### src/rtl/serial_ctrl_pkg.sv
// Shared definitions for the async-serial transmit controller.
// Optional feature macro: SERIAL_TX_PARITY_EN (inserts an even-parity bit before stop).
package serial_ctrl_pkg;

  typedef enum logic [2:0] {
    ST_IDLE   = 3'd0,
    ST_START  = 3'd1,
    ST_DATA   = 3'd2,
    ST_PARITY = 3'd3,
    ST_STOP   = 3'd4
  } state_e;

  localparam logic LINE_IDLE   = 1'b1;
  localparam logic START_LEVEL = 1'b0;

endpackage

### src/rtl/serial_tx_ctrl_if.sv
// Producer-side handshake and serial line status bundle for serial_tx_ctrl.
interface serial_tx_ctrl_if #(
  parameter int unsigned WIDTH = 8
);
  logic [WIDTH-1:0] in_data;
  logic             in_valid;
  logic             in_ready;
  logic             tx_out;
  logic             busy;
  logic             done;

  // Producer drives the word, controller drives the line and status.
  modport master (
    output in_data,
    output in_valid,
    input  in_ready,
    input  tx_out,
    input  busy,
    input  done
  );

  modport slave (
    input  in_data,
    input  in_valid,
    output in_ready,
    output tx_out,
    output busy,
    output done
  );
endinterface

### src/rtl/shift_reg_load.sv
// Parallel-load right-shift register; load wins over shift, zeros enter at the MSB.
module shift_reg_load #(
  parameter int unsigned WIDTH = 8
) (
  input  logic             clock,
  input  logic             reset_n,
  input  logic             load,
  input  logic             shift,
  input  logic [WIDTH-1:0] d,
  output logic [WIDTH-1:0] q
);

  logic [WIDTH-1:0] q_q;

  // Register the word on load, otherwise move it one place towards bit 0 on shift.
  always_ff @(posedge clock or negedge reset_n) begin
    if (!reset_n) begin
      q_q <= '0;
    end else if (load) begin
      q_q <= d;
    end else if (shift) begin
      q_q <= {1'b0, q_q[WIDTH-1:1]};
    end
  end

  assign q = q_q;

endmodule

### src/rtl/serial_tx_ctrl.sv
// Async-serial transmitter sequencer: start bit, WIDTH data bits LSB-first,
// optional even parity (SERIAL_TX_PARITY_EN), stop bit; each bit lasts DIV clocks.
module serial_tx_ctrl
  import serial_ctrl_pkg::*;
#(
  parameter int unsigned WIDTH = 8,
  parameter int unsigned DIV   = 4
) (
  input  logic             clock,
  input  logic             reset_n,
  serial_tx_ctrl_if.slave  bus
);

  localparam int unsigned DivW = (DIV > 1) ? $clog2(DIV) : 1;
  localparam int unsigned CntW = $clog2(WIDTH);

  state_e            state_q, state_d;
  logic [DivW-1:0]   div_cnt_q, div_cnt_d;
  logic [CntW-1:0]   bit_cnt_q, bit_cnt_d;
  logic              tx_q, tx_d;
  logic              done_q, done_d;
  logic [WIDTH-1:0]  sreg_q;
  logic              load, shift;
  logic              accept;
  logic              last_div;
  logic              last_bit;

`ifdef SERIAL_TX_PARITY_EN
  logic              parity_q;
`endif

  assign accept   = bus.in_valid && (state_q == ST_IDLE);
  // With DIV=1 every cycle is a bit boundary and the divider stays at zero.
  assign last_div = (DIV == 1) ? 1'b1 : (div_cnt_q == DivW'(DIV - 1));
  assign last_bit = (bit_cnt_q == CntW'(WIDTH - 1));

  shift_reg_load #(
    .WIDTH (WIDTH)
  ) u_sreg (
    .clock   (clock),
    .reset_n (reset_n),
    .load    (load),
    .shift   (shift),
    .d       (bus.in_data),
    .q       (sreg_q)
  );

  // FSM state register.
  always_ff @(posedge clock or negedge reset_n) begin
    if (!reset_n) begin
      state_q <= ST_IDLE;
    end else begin
      state_q <= state_d;
    end
  end

  // FSM next-state: advance only on bit boundaries once a frame is running.
  always_comb begin
    state_d = state_q;
    unique case (state_q)
      ST_IDLE:  if (accept) state_d = ST_START;
      ST_START: if (last_div) state_d = ST_DATA;
      ST_DATA: begin
        if (last_div && last_bit) begin
`ifdef SERIAL_TX_PARITY_EN
          state_d = ST_PARITY;
`else
          state_d = ST_STOP;
`endif
        end
      end
`ifdef SERIAL_TX_PARITY_EN
      ST_PARITY: if (last_div) state_d = ST_STOP;
`endif
      ST_STOP:  if (last_div) state_d = ST_IDLE;
      default:  state_d = ST_IDLE;
    endcase
  end

  // FSM outputs: shift-register control and the next registered line level,
  // chosen from the bit that becomes current after this edge.
  always_comb begin
    load   = 1'b0;
    shift  = 1'b0;
    tx_d   = tx_q;
    done_d = 1'b0;
    unique case (state_q)
      ST_IDLE: begin
        tx_d = LINE_IDLE;
        if (accept) begin
          load = 1'b1;
          tx_d = START_LEVEL;
        end
      end
      ST_START: if (last_div) tx_d = sreg_q[0];
      ST_DATA: begin
        if (last_div) begin
          shift = 1'b1;
          if (!last_bit) begin
            tx_d = sreg_q[1];
          end else begin
`ifdef SERIAL_TX_PARITY_EN
            tx_d = parity_q;
`else
            tx_d = LINE_IDLE;
`endif
          end
        end
      end
`ifdef SERIAL_TX_PARITY_EN
      ST_PARITY: if (last_div) tx_d = LINE_IDLE;
`endif
      ST_STOP: begin
        if (last_div) begin
          tx_d   = LINE_IDLE;
          done_d = 1'b1;
        end
      end
      default: tx_d = LINE_IDLE;
    endcase
  end

  // Bit-timing counters: div_cnt wraps every bit, bit_cnt indexes data bits.
  always_comb begin
    div_cnt_d = '0;
    bit_cnt_d = '0;
    if (state_q != ST_IDLE && !last_div) begin
      div_cnt_d = div_cnt_q + DivW'(1);
    end
    if (state_q == ST_DATA) begin
      bit_cnt_d = bit_cnt_q;
      if (last_div) begin
        bit_cnt_d = last_bit ? '0 : bit_cnt_q + CntW'(1);
      end
    end
  end

  // Datapath registers: counters, line level and completion pulse.
  always_ff @(posedge clock or negedge reset_n) begin
    if (!reset_n) begin
      div_cnt_q <= '0;
      bit_cnt_q <= '0;
      tx_q      <= LINE_IDLE;
      done_q    <= 1'b0;
    end else begin
      div_cnt_q <= div_cnt_d;
      bit_cnt_q <= bit_cnt_d;
      tx_q      <= tx_d;
      done_q    <= done_d;
    end
  end

`ifdef SERIAL_TX_PARITY_EN
  // Even parity of the accepted word, captured alongside the load.
  always_ff @(posedge clock or negedge reset_n) begin
    if (!reset_n) begin
      parity_q <= 1'b0;
    end else if (accept) begin
      parity_q <= ^bus.in_data;
    end
  end
`endif

  assign bus.in_ready = (state_q == ST_IDLE);
  assign bus.busy     = (state_q != ST_IDLE);
  assign bus.tx_out   = tx_q;
  assign bus.done     = done_q;

endmodule

### src/flat_wrapper.sv
// flat-port wrapper written by rule: the top's interface ports become plain ports
module serial_tx_ctrl_flat import serial_ctrl_pkg::*;
#(
  parameter int unsigned WIDTH = 8,
  parameter int unsigned DIV   = 4
)
  (clock, reset_n, bus_in_data, bus_in_valid, bus_in_ready, bus_tx_out, bus_busy, bus_done);
  serial_tx_ctrl_if #(.WIDTH(WIDTH)) bus_i ();
  input  logic clock;
  input  logic reset_n;
  input wire logic [$bits(bus_i.in_data)-1:0] bus_in_data;
  input wire logic [$bits(bus_i.in_valid)-1:0] bus_in_valid;
  output wire logic [$bits(bus_i.in_ready)-1:0] bus_in_ready;
  output wire logic [$bits(bus_i.tx_out)-1:0] bus_tx_out;
  output wire logic [$bits(bus_i.busy)-1:0] bus_busy;
  output wire logic [$bits(bus_i.done)-1:0] bus_done;
  assign bus_i.in_data = bus_in_data;
  assign bus_i.in_valid = bus_in_valid;
  assign bus_in_ready = bus_i.in_ready;
  assign bus_tx_out = bus_i.tx_out;
  assign bus_busy = bus_i.busy;
  assign bus_done = bus_i.done;
  serial_tx_ctrl #(.WIDTH(WIDTH), .DIV(DIV)) u_core (.clock(clock), .reset_n(reset_n), .bus(bus_i));
endmodule
### config.mk
export PLATFORM = ihp-sg13g2
export DESIGN_NAME = serial_tx_ctrl_flat
export DESIGN_NICKNAME = d
export VERILOG_FILES = /design/src/rtl/serial_ctrl_pkg.sv /design/src/rtl/serial_tx_ctrl_if.sv /design/src/rtl/shift_reg_load.sv /design/src/rtl/serial_tx_ctrl.sv /design/src/flat_wrapper.sv
export SDC_FILE = /design/constraint.sdc
export NUM_CORES = 1
export LEC_CHECK = 0
export CORE_AREA = 25 25 88 91
export CTS_CLUSTER_DIAMETER = 60
export CTS_CLUSTER_SIZE = 7
export DETAILED_ROUTE_END_ITERATION = 8
export DIE_AREA = 0 0 113 116
export DONT_BUFFER_PORTS = 1
export PLACE_DENSITY = 0.68
export RECOVER_POWER = 25
export SLEW_MARGIN = 10
export SYNTH_ARGS = -nofsm -noshare
export SYNTH_HDL_FRONTEND = slang
export SYNTH_HIERARCHICAL = 1
export SYNTH_SLANG_ARGS = --single-unit
### constraint.sdc
create_clock -name clock -period 2.43 [get_ports clock]
set_input_delay 0.3645 -clock clock [delete_from_list [all_inputs] [get_ports clock]]
set_output_delay 0.3645 -clock clock [all_outputs]
set_load 0.03 [all_outputs]
==> results.py, run 1 <==
metrics = {
    "outcome": {
        "outcome": "finished clean",
    },
    "sta": {
        "hold_violations": 0,
        "max-slew-margin-rel_pct": 84.60,
        "worst-slew-pin-transition_ns": 0.3861,
        "top_achievable_clock_speed_mhz": 688.9,
        "timing.final.crit_share_pct": 59.74,
        "clock-skew-final_ns": 0.01069,
        "fin_crit_ns": 1.452,
        "drv_fanout": 0,
        "timing.final.ws_setup_ns": 0.9784,
        "tns_ns": 0,
        "count_of_final_max_slew_check_failures": 0,
        "setup_repair_after_global_routing_missed_its_margin": "no",
        "setup_violation_total_in_the_final_timing_report": 0,
        "hold_slack_ns": 0.2668,
    },
    "critical_path": {
        "critical_path_required_time_ns": 2.07,
        "critical-path-top-delay-family": "buffers and inverters",
        "end_of_the_worst_register_to_register_path": "u_core/u_sreg/q[2]$_DFFE_PN0P_",
        "critPathBufInv": 2,
        "worst-r2r-cell-count": 6,
        "crit_path_max_incr_delay_ns": 0.29,
        "ff2ff_setup_slack_ns": 1.04,
        "worst_path_max_delay_cell": "sg13g2_nor3_2",
        "crit_path_end_kind": "output port",
        "worst_r2r_startpoint": "u_core/state_q[0]$_DFFE_PN0P_",
        "crit_chain": "buf_1, nor3_2, inv_1",
        "top_fanout_value_on_the_critical_path": 6,
        "worst-setup-path-type": "reg2out",
        "startpoint_type": "flip-flop",
        "worst_ep_arrival_time_ns": 1.09,
    },
    "clocking": {
        "clockBufferDepth": 2,
        "cts_made_buffers": 5,
        "cts_tree": "done",
        "cts_resized": 0,
        "clock_sink_count": 18,
        "worst_skew_pair.late_latency_ns": 0.19,
        "cts_hold_repair.buffers": 0,
        "ctsRootBufferMaster": "sg13g2_buf_2",
        "post-cts-setup-buffer-count": 0,
        "clkSlewWorstSetupHoldPaths_ns": 0.06,
        "clock_tree.htree_level_count": 2,
    },
    "synthesis": {
        "post_synth_inst_count": 82,
        "postSynthAreaPerCell_um2": 20.69,
        "netlist_area_um2": 1696,
        "synthDominantCellAreaShare_pct": 51.98,
        "synth.lib_cells_used.distinct": 21,
        "mapped_nets": 93,
        "synthDominantAreaCellType": "sg13g2_dfrbpq_1",
        "ys_top_cells_by_area": "sg13g2_dfrbpq_1 (52%), sg13g2_mux2_1 (16%), sg13g2_nor2_1 (5.6%)",
        "flop_and_latch_count_out_of_synthesis": 18,
        "ys_dominant_reg_cell": "sg13g2_dfrbpq_1",
        "synth_sequential_area_ratio_pct": 51.98,
        "yosys_warnings": 5,
    },
    "global_routing": {
        "metal3_routing_resource_usage_after_global_routing_pct": 4.591,
        "antenna_found_initial": 0,
        "globalRoute.totalOverflow": 0,
        "grt_pass1_wl_mm": 3.744,
        "metal2_usage_pct": 6.505,
        "groute.layer.metal4.usage_pct": 0,
        "grt_start_max_net_pins": 19,
        "first_global_vias": 583,
        "tot_gr_track_use_pct": 2.732,
        "grt_most_used_layer": "Metal2",
    },
    "placed_design": {
        "dp_worst_setup_slack_ns": 1.065,
        "placed_area_um2": 1582,
        "place_hpwl_mm": 1.646,
        "place.gp.congestion": 0.4777,
        "placement.io_buffers": 0,
        "place_inst": 80,
    },
    "route": {
        "post_drt_via_cell_ratio": 6.115,
        "detailroute.via_count": 532,
        "antenna_left": 0,
        "first_iter_violations": 55,
        "routed_wirelength_mm": 2.291,
        "wl_per_cell_um": 26.33,
        "number_of_remaining_drc_errors": 0,
        "drt_pre_antenna_iters": 4,
    },
    "min_path": {
        "hold_class": "in2async",
    },
    "die": {
        "tapcell.inserted": 0,
        "floorplan.die_area_um2": 13110,
        "io-pin-count": 15,
        "start_util_pct": 42.31,
        "num_rows": 17,
        "core_area_um2": 4010,
        "chipWidth_um": 113,
        "die-height_um": 116,
    },
    "final_layout": {
        "insertedDiodeCount": 0,
        "final_design_area_no_fill_um2": 1638,
        "fillers": 255,
        "fraction_of_final_layout_cells_sized_beyond_drive_strength_1_pct": 10.34,
        "nets": 98,
        "syn2layout_area_growth_pct": -3.423,
        "post-route-util_pct": 40.86,
        "layout.cells.non_filler": 87,
    },
    "power": {
        "vdd_drop_max_mv": 4.126,
        "final_power_mw": 0.9658,
        "power.static_leakage_nw": 153.4,
        "pwr_per_cell_area_nw_per_um2": 589.5,
    },
    "run": {
        "max-cap-violations": 0,
    },
}
## cell usage after synthesis (2+ instances only)
library cell,n
sg13g2_dfrbpq_1,18
sg13g2_mux2_1,15
sg13g2_nor2_1,13
sg13g2_o21ai_1,5
sg13g2_nand3_1,4
sg13g2_inv_1,3
sg13g2_nand2b_1,3
sg13g2_xnor2_1,3
sg13g2_a21oi_1,2
sg13g2_and2_1,2
sg13g2_buf_16,2
sg13g2_nand2_1,2
sg13g2_xor2_1,2
## logic make-up after synthesis
logic type	Yosys count	synth area share, %
xor+xnor	5	4.278
simple gates	30	15.40
buf+inv	7	8.556
flops	18	51.98
compound gates	7	3.743
mux	15	16.04
## sequential cells by signal (all words and copies together), names as in the netlist
register	flops
u_core/bit_cnt_q	3
u_core/bus.tx_out	1
u_core/div_cnt_q	2
u_core/u_sreg/q	8
u_core/bus.done	1
u_core/state_q	3
## power breakdown
group | switching [mW] | internal (mW)
Clock | 0.0653 | 0.0434
Sequential | 0.0469 | 0.549
Combinational | 0.120 | 0.141
## layout make-up
type	count	area, µm²	share of cell area (%)
Clock buffer	5	45.36	2.769
Clock inverter	2	10.89	0.6645
Inverter	3	16.33	0.9967
Multi-Input combinational cell	57	669.5	40.86
Sequential cell	18	881.8	53.82
Timing Repair Buffer	2	14.52	0.8859
## cell usage in the layout, fill, tap and decap left out, drive strengths merged
cell	count
xnor2	3
nor2b	1
nand3	4
o21ai	5
nor2	13
xor2	2
nor4	1
inv	5
nand2b	3
a21oi	2
and2	3
buf	7
mux2	15
dfrbpq	18
nor3	2
nand2	3
## worst reg2reg max path: stages, from the launching register on
cell and delay (ns):
sg13g2_dfrbpq_1 0.22, sg13g2_buf_1 0.14, sg13g2_nor2b_2 0.09, sg13g2_nand2b_1 0.12
sg13g2_nor2_1 0.34, sg13g2_mux2_1 0.24, sg13g2_mux2_1 0.11
## worst max-delay path by stage
stage,from,endpoint,cells after the start
after floorplan,u_core/state_q[1]$_DFFE_PN0P_,u_core/u_sreg/q[0]$_DFFE_PN0P_,6
after global placement,u_core/state_q[0]$_DFFE_PN0P_,u_core/u_sreg/q[3]$_DFFE_PN0P_,6
after detailed placement,u_core/state_q[0]$_DFFE_PN0P_,u_core/u_sreg/q[6]$_DFFE_PN0P_,6
after CTS,u_core/state_q[0]$_DFFE_PN0P_,bus_busy,3
after global routing,u_core/state_q[0]$_DFFE_PN0P_,bus_busy,3
final,u_core/state_q[0]$_DFFE_PN0P_,bus_busy,3
## layer usage
metal	up-vias	wire (µm)
Metal2	231	1202
Metal5	-	0
Metal3	4	1071
Metal1	297	-
Metal4	0	17
No activity file was read; power rests on OpenSTA's default activity.
==> inputs of run 2 (changes only) <==
--- a/config.mk
+++ b/config.mk
@@ -5,6 +5,7 @@
 export SDC_FILE = /design/constraint.sdc
 export NUM_CORES = 1
 export LEC_CHECK = 0
+export ABC_AREA = 1
 export CORE_AREA = 25 25 88 91
 export CTS_CLUSTER_DIAMETER = 60
 export CTS_CLUSTER_SIZE = 7
==> constraint.sdc (replaced) <==
create_clock -name clock -period 1.3 [get_ports clock]
set_input_delay 0.195 -clock clock [delete_from_list [all_inputs] [get_ports clock]]
set_output_delay 0.195 -clock clock [all_outputs]
set_load 0.03 [all_outputs]
==> run 2 against run 1 <==
Net effect:
- final area grew 1.9%
- worst hold slack lost 0.17 ns
- clock skew shrank 0.0069 ns
- via count grew 28%
- clock power grew 85%
- die area is the same
- sequential power grew 88%
- setup slack lost 0.75 ns
- core utilization grew 0.77 points
- critical endpoint is now u_core/u_sreg/q[4]$_DFFE_PN0P_
- highest routed layer unchanged
==> results.py, run 2 <==
metrics = {
    "outcome": {
        "outcome": "finished clean",
    },
    "die": {
        "chipWidth_um": 113,
        "tapcell.inserted": 0,
        "core_area_um2": 4010,
        "num_rows": 17,
        "floorplan.die_area_um2": 13110,
        "io-pin-count": 15,
        "start_util_pct": 39.91,
        "die-height_um": 116,
    },
    "global_routing": {
        "tot_gr_track_use_pct": 3.061,
        "antenna_found_initial": 0,
        "globalRoute.totalOverflow": 0,
        "grt_start_max_net_pins": 19,
        "grt_pass1_wl_mm": 4.298,
        "first_global_vias": 716,
    },
    "critical_path": {
        "critical-path-top-delay-family": "simple AND/OR/NAND/NOR gates",
        "critPathBufInv": 2,
        "crit_path_end_kind": "flip-flop",
        "critical_path_required_time_ns": 1.37,
        "worst_path_max_delay_cell": "sg13g2_dfrbpq_1",
        "end_of_the_worst_register_to_register_path": "u_core/u_sreg/q[4]$_DFFE_PN0P_",
        "worst_ep_arrival_time_ns": 1.14,
        "worst_path_most_repeated_cell": "sg13g2_nand3_1",
        "crit_chain": "inv_4, nand3b_1, nor2_1, buf_1, nand3_1, nand3_1",
        "startpoint_type": "flip-flop",
        "ff2ff_setup_slack_ns": 0.23,
        "crit_path_max_incr_delay_ns": 0.25,
        "top_fanout_value_on_the_critical_path": 7,
        "worst-setup-path-type": "reg2reg",
        "worst-r2r-cell-count": 6,
        "worst_r2r_startpoint": "u_core/state_q[0]$_DFFE_PN0P_",
    },
    "final_layout": {
        "fraction_of_final_layout_cells_sized_beyond_drive_strength_1_pct": 11.30,
        "fillers": 257,
        "nets": 126,
        "max_ffs_per_register": 8,
        "mostFrequentLayoutCells": "sg13g2_nand2_1 (26), sg13g2_dfrbpq_1 (18), sg13g2_nand3_1 (17)",
        "final_common_cell": "sg13g2_nand2_1",
        "multi_input_comb_area_um2": 627.8,
        "syn2layout_area_growth_pct": 4.309,
        "seqCellArea_um2": 881.8,
        "layout.cells.non_filler": 115,
        "insertedDiodeCount": 0,
    },
    "route": {
        "post_drt_via_cell_ratio": 5.930,
        "drt_pre_antenna_iters": 4,
        "routed_wirelength_mm": 2.543,
        "number_of_remaining_drc_errors": 0,
        "antenna_left": 0,
        "first_iter_violations": 46,
        "wl_per_cell_um": 22.11,
        "detailroute.via_count": 682,
    },
    "sta": {
        "worst-slew-pin-transition_ns": 0.2796,
        "fin_crit_ns": 1.068,
        "timing.final.crit_share_pct": 82.18,
        "setup_repair_after_global_routing_missed_its_margin": "no",
        "clock-skew-final_ns": 0.003799,
        "count_of_final_max_slew_check_failures": 0,
        "setup_violation_total_in_the_final_timing_report": 0,
        "tns_ns": 0,
        "hold_violations": 0,
        "drv_fanout": 0,
        "max-slew-margin-rel_pct": 88.85,
        "top_achievable_clock_speed_mhz": 936.0,
    },
    "placed_design": {
        "place_hpwl_mm": 1.971,
        "placement.io_buffers": 0,
        "place.gp.congestion": 0.4871,
        "place_inst": 108,
    },
    "synthesis": {
        "yosys.cell_count.top_type": "sg13g2_nand2_1",
        "yosys_warnings": 5,
        "synthDominantCellAreaShare_pct": 55.10,
        "ys_top_cells_by_area": "sg13g2_dfrbpq_1 (55%), sg13g2_nand2_1 (12%), sg13g2_nand3_1 (9.6%)",
        "flop_and_latch_count_out_of_synthesis": 18,
        "synth.lib_cells_used.distinct": 18,
        "ys_dominant_reg_cell": "sg13g2_dfrbpq_1",
        "synthDominantAreaCellType": "sg13g2_dfrbpq_1",
        "synth.cells.most_frequent": "sg13g2_nand2_1 (26), sg13g2_dfrbpq_1 (18), sg13g2_nand3_1 (17)",
        "postSynthAreaPerCell_um2": 15.39,
        "post_synth_inst_count": 104,
        "synth_sequential_area_ratio_pct": 55.10,
        "mapped_nets": 115,
        "netlist_area_um2": 1600,
    },
    "run": {
        "max-cap-violations": 0,
    },
    "clocking": {
        "cts_resized": 0,
        "worst_skew_pair.late_latency_ns": 0.19,
        "clock_tree.htree_level_count": 2,
        "post-cts-setup-buffer-count": 0,
        "clkSlewWorstSetupHoldPaths_ns": 0.06,
        "ctsRootBufferMaster": "sg13g2_buf_2",
        "cts_tree": "done",
        "clockBufferDepth": 2,
        "clock_sink_count": 18,
        "cts_made_buffers": 5,
        "cts_hold_repair.buffers": 0,
    },
    "power": {
        "pwr_per_cell_area_nw_per_um2": 1083,
        "vdd_drop_max_mv": 8.781,
        "power.static_leakage_nw": 151.2,
    },
    "min_path": {
        "hold_class": "in2async",
    },
}
## run 2: metal layers
layer	vias to the layer above	GRT usage, %	wire (µm)
Metal3	10	5.291	1249
Metal4	0	0	13
Metal1	366	-	-
Metal5	-	0	0
Metal2	306	7.103	1280
## run 2: kinds of logic (layout without fill, tap and decap cells)
family	after synthesis	after routing	synth area share (%)
AO/OA/AOI/OAI	6	6	3.401
flip-flops	18	18	55.10
buffers and inverters	12	23	5.669
AND/OR/NAND/NOR	67	67	34.92
XOR/XNOR	1	1	0.9070
## run 2: power by group
group	internal (mW)	switching, mW
Combinational	0.170	0.319
Clock	0.0809	0.120
Sequential	1.02	0.0919
## run 2: area by class of cell
class / instances / area share (%)
sequential: 18 / 52.83
multi-input combinational: 74 / 37.61
clock buffer: 5 / 2.717
clock inverter: 2 / 0.6522
inverter: 11 / 4.022
timing repair buffer: 5 / 2.174
## run 2: how the worst max path moves through the flow
| stage | start | to | slack [ns] | depth (start not counted) |
|---|---|---|---|---|
| finish | u_core/state_q[0]$_DFFE_PN0P_ | u_core/u_sreg/q[4]$_DFFE_PN0P_ | 0.23 | 6 |
| detailed placement | u_core/state_q[0]$_DFFE_PN0P_ | u_core/u_sreg/q[4]$_DFFE_PN0P_ | 0.27 | 6 |
| CTS | u_core/state_q[0]$_DFFE_PN0P_ | u_core/u_sreg/q[4]$_DFFE_PN0P_ | 0.24 | 6 |
| global route | u_core/state_q[0]$_DFFE_PN0P_ | u_core/u_sreg/q[4]$_DFFE_PN0P_ | 0.12 | 6 |
| floorplan | u_core/state_q[0]$_DFFE_PN0P_ | u_core/u_sreg/q[0]$_DFFE_PN0P_ | 0.06 | 7 |
| global placement | u_core/state_q[2]$_DFFE_PN0P_ | u_core/state_q[0]$_DFFE_PN0P_ | 0.25 | 7 |
## run 2: through the flow
step                      setup slack [ns]  utilization [%]  power (mW)  cell area, µm²  hold WS, ns
after floorplan                    0.05650                -       1.513            1600       0.2579
after global placement              0.2517            40.23       1.609            1613       0.2681
after detailed placement            0.2720            40.23       1.620            1613       0.2743
after CTS                           0.2445            41.63       1.824            1669      0.09826
after global routing                0.1168            41.63       1.937            1669      0.07105
final                               0.2316            41.63       1.807            1669      0.09901
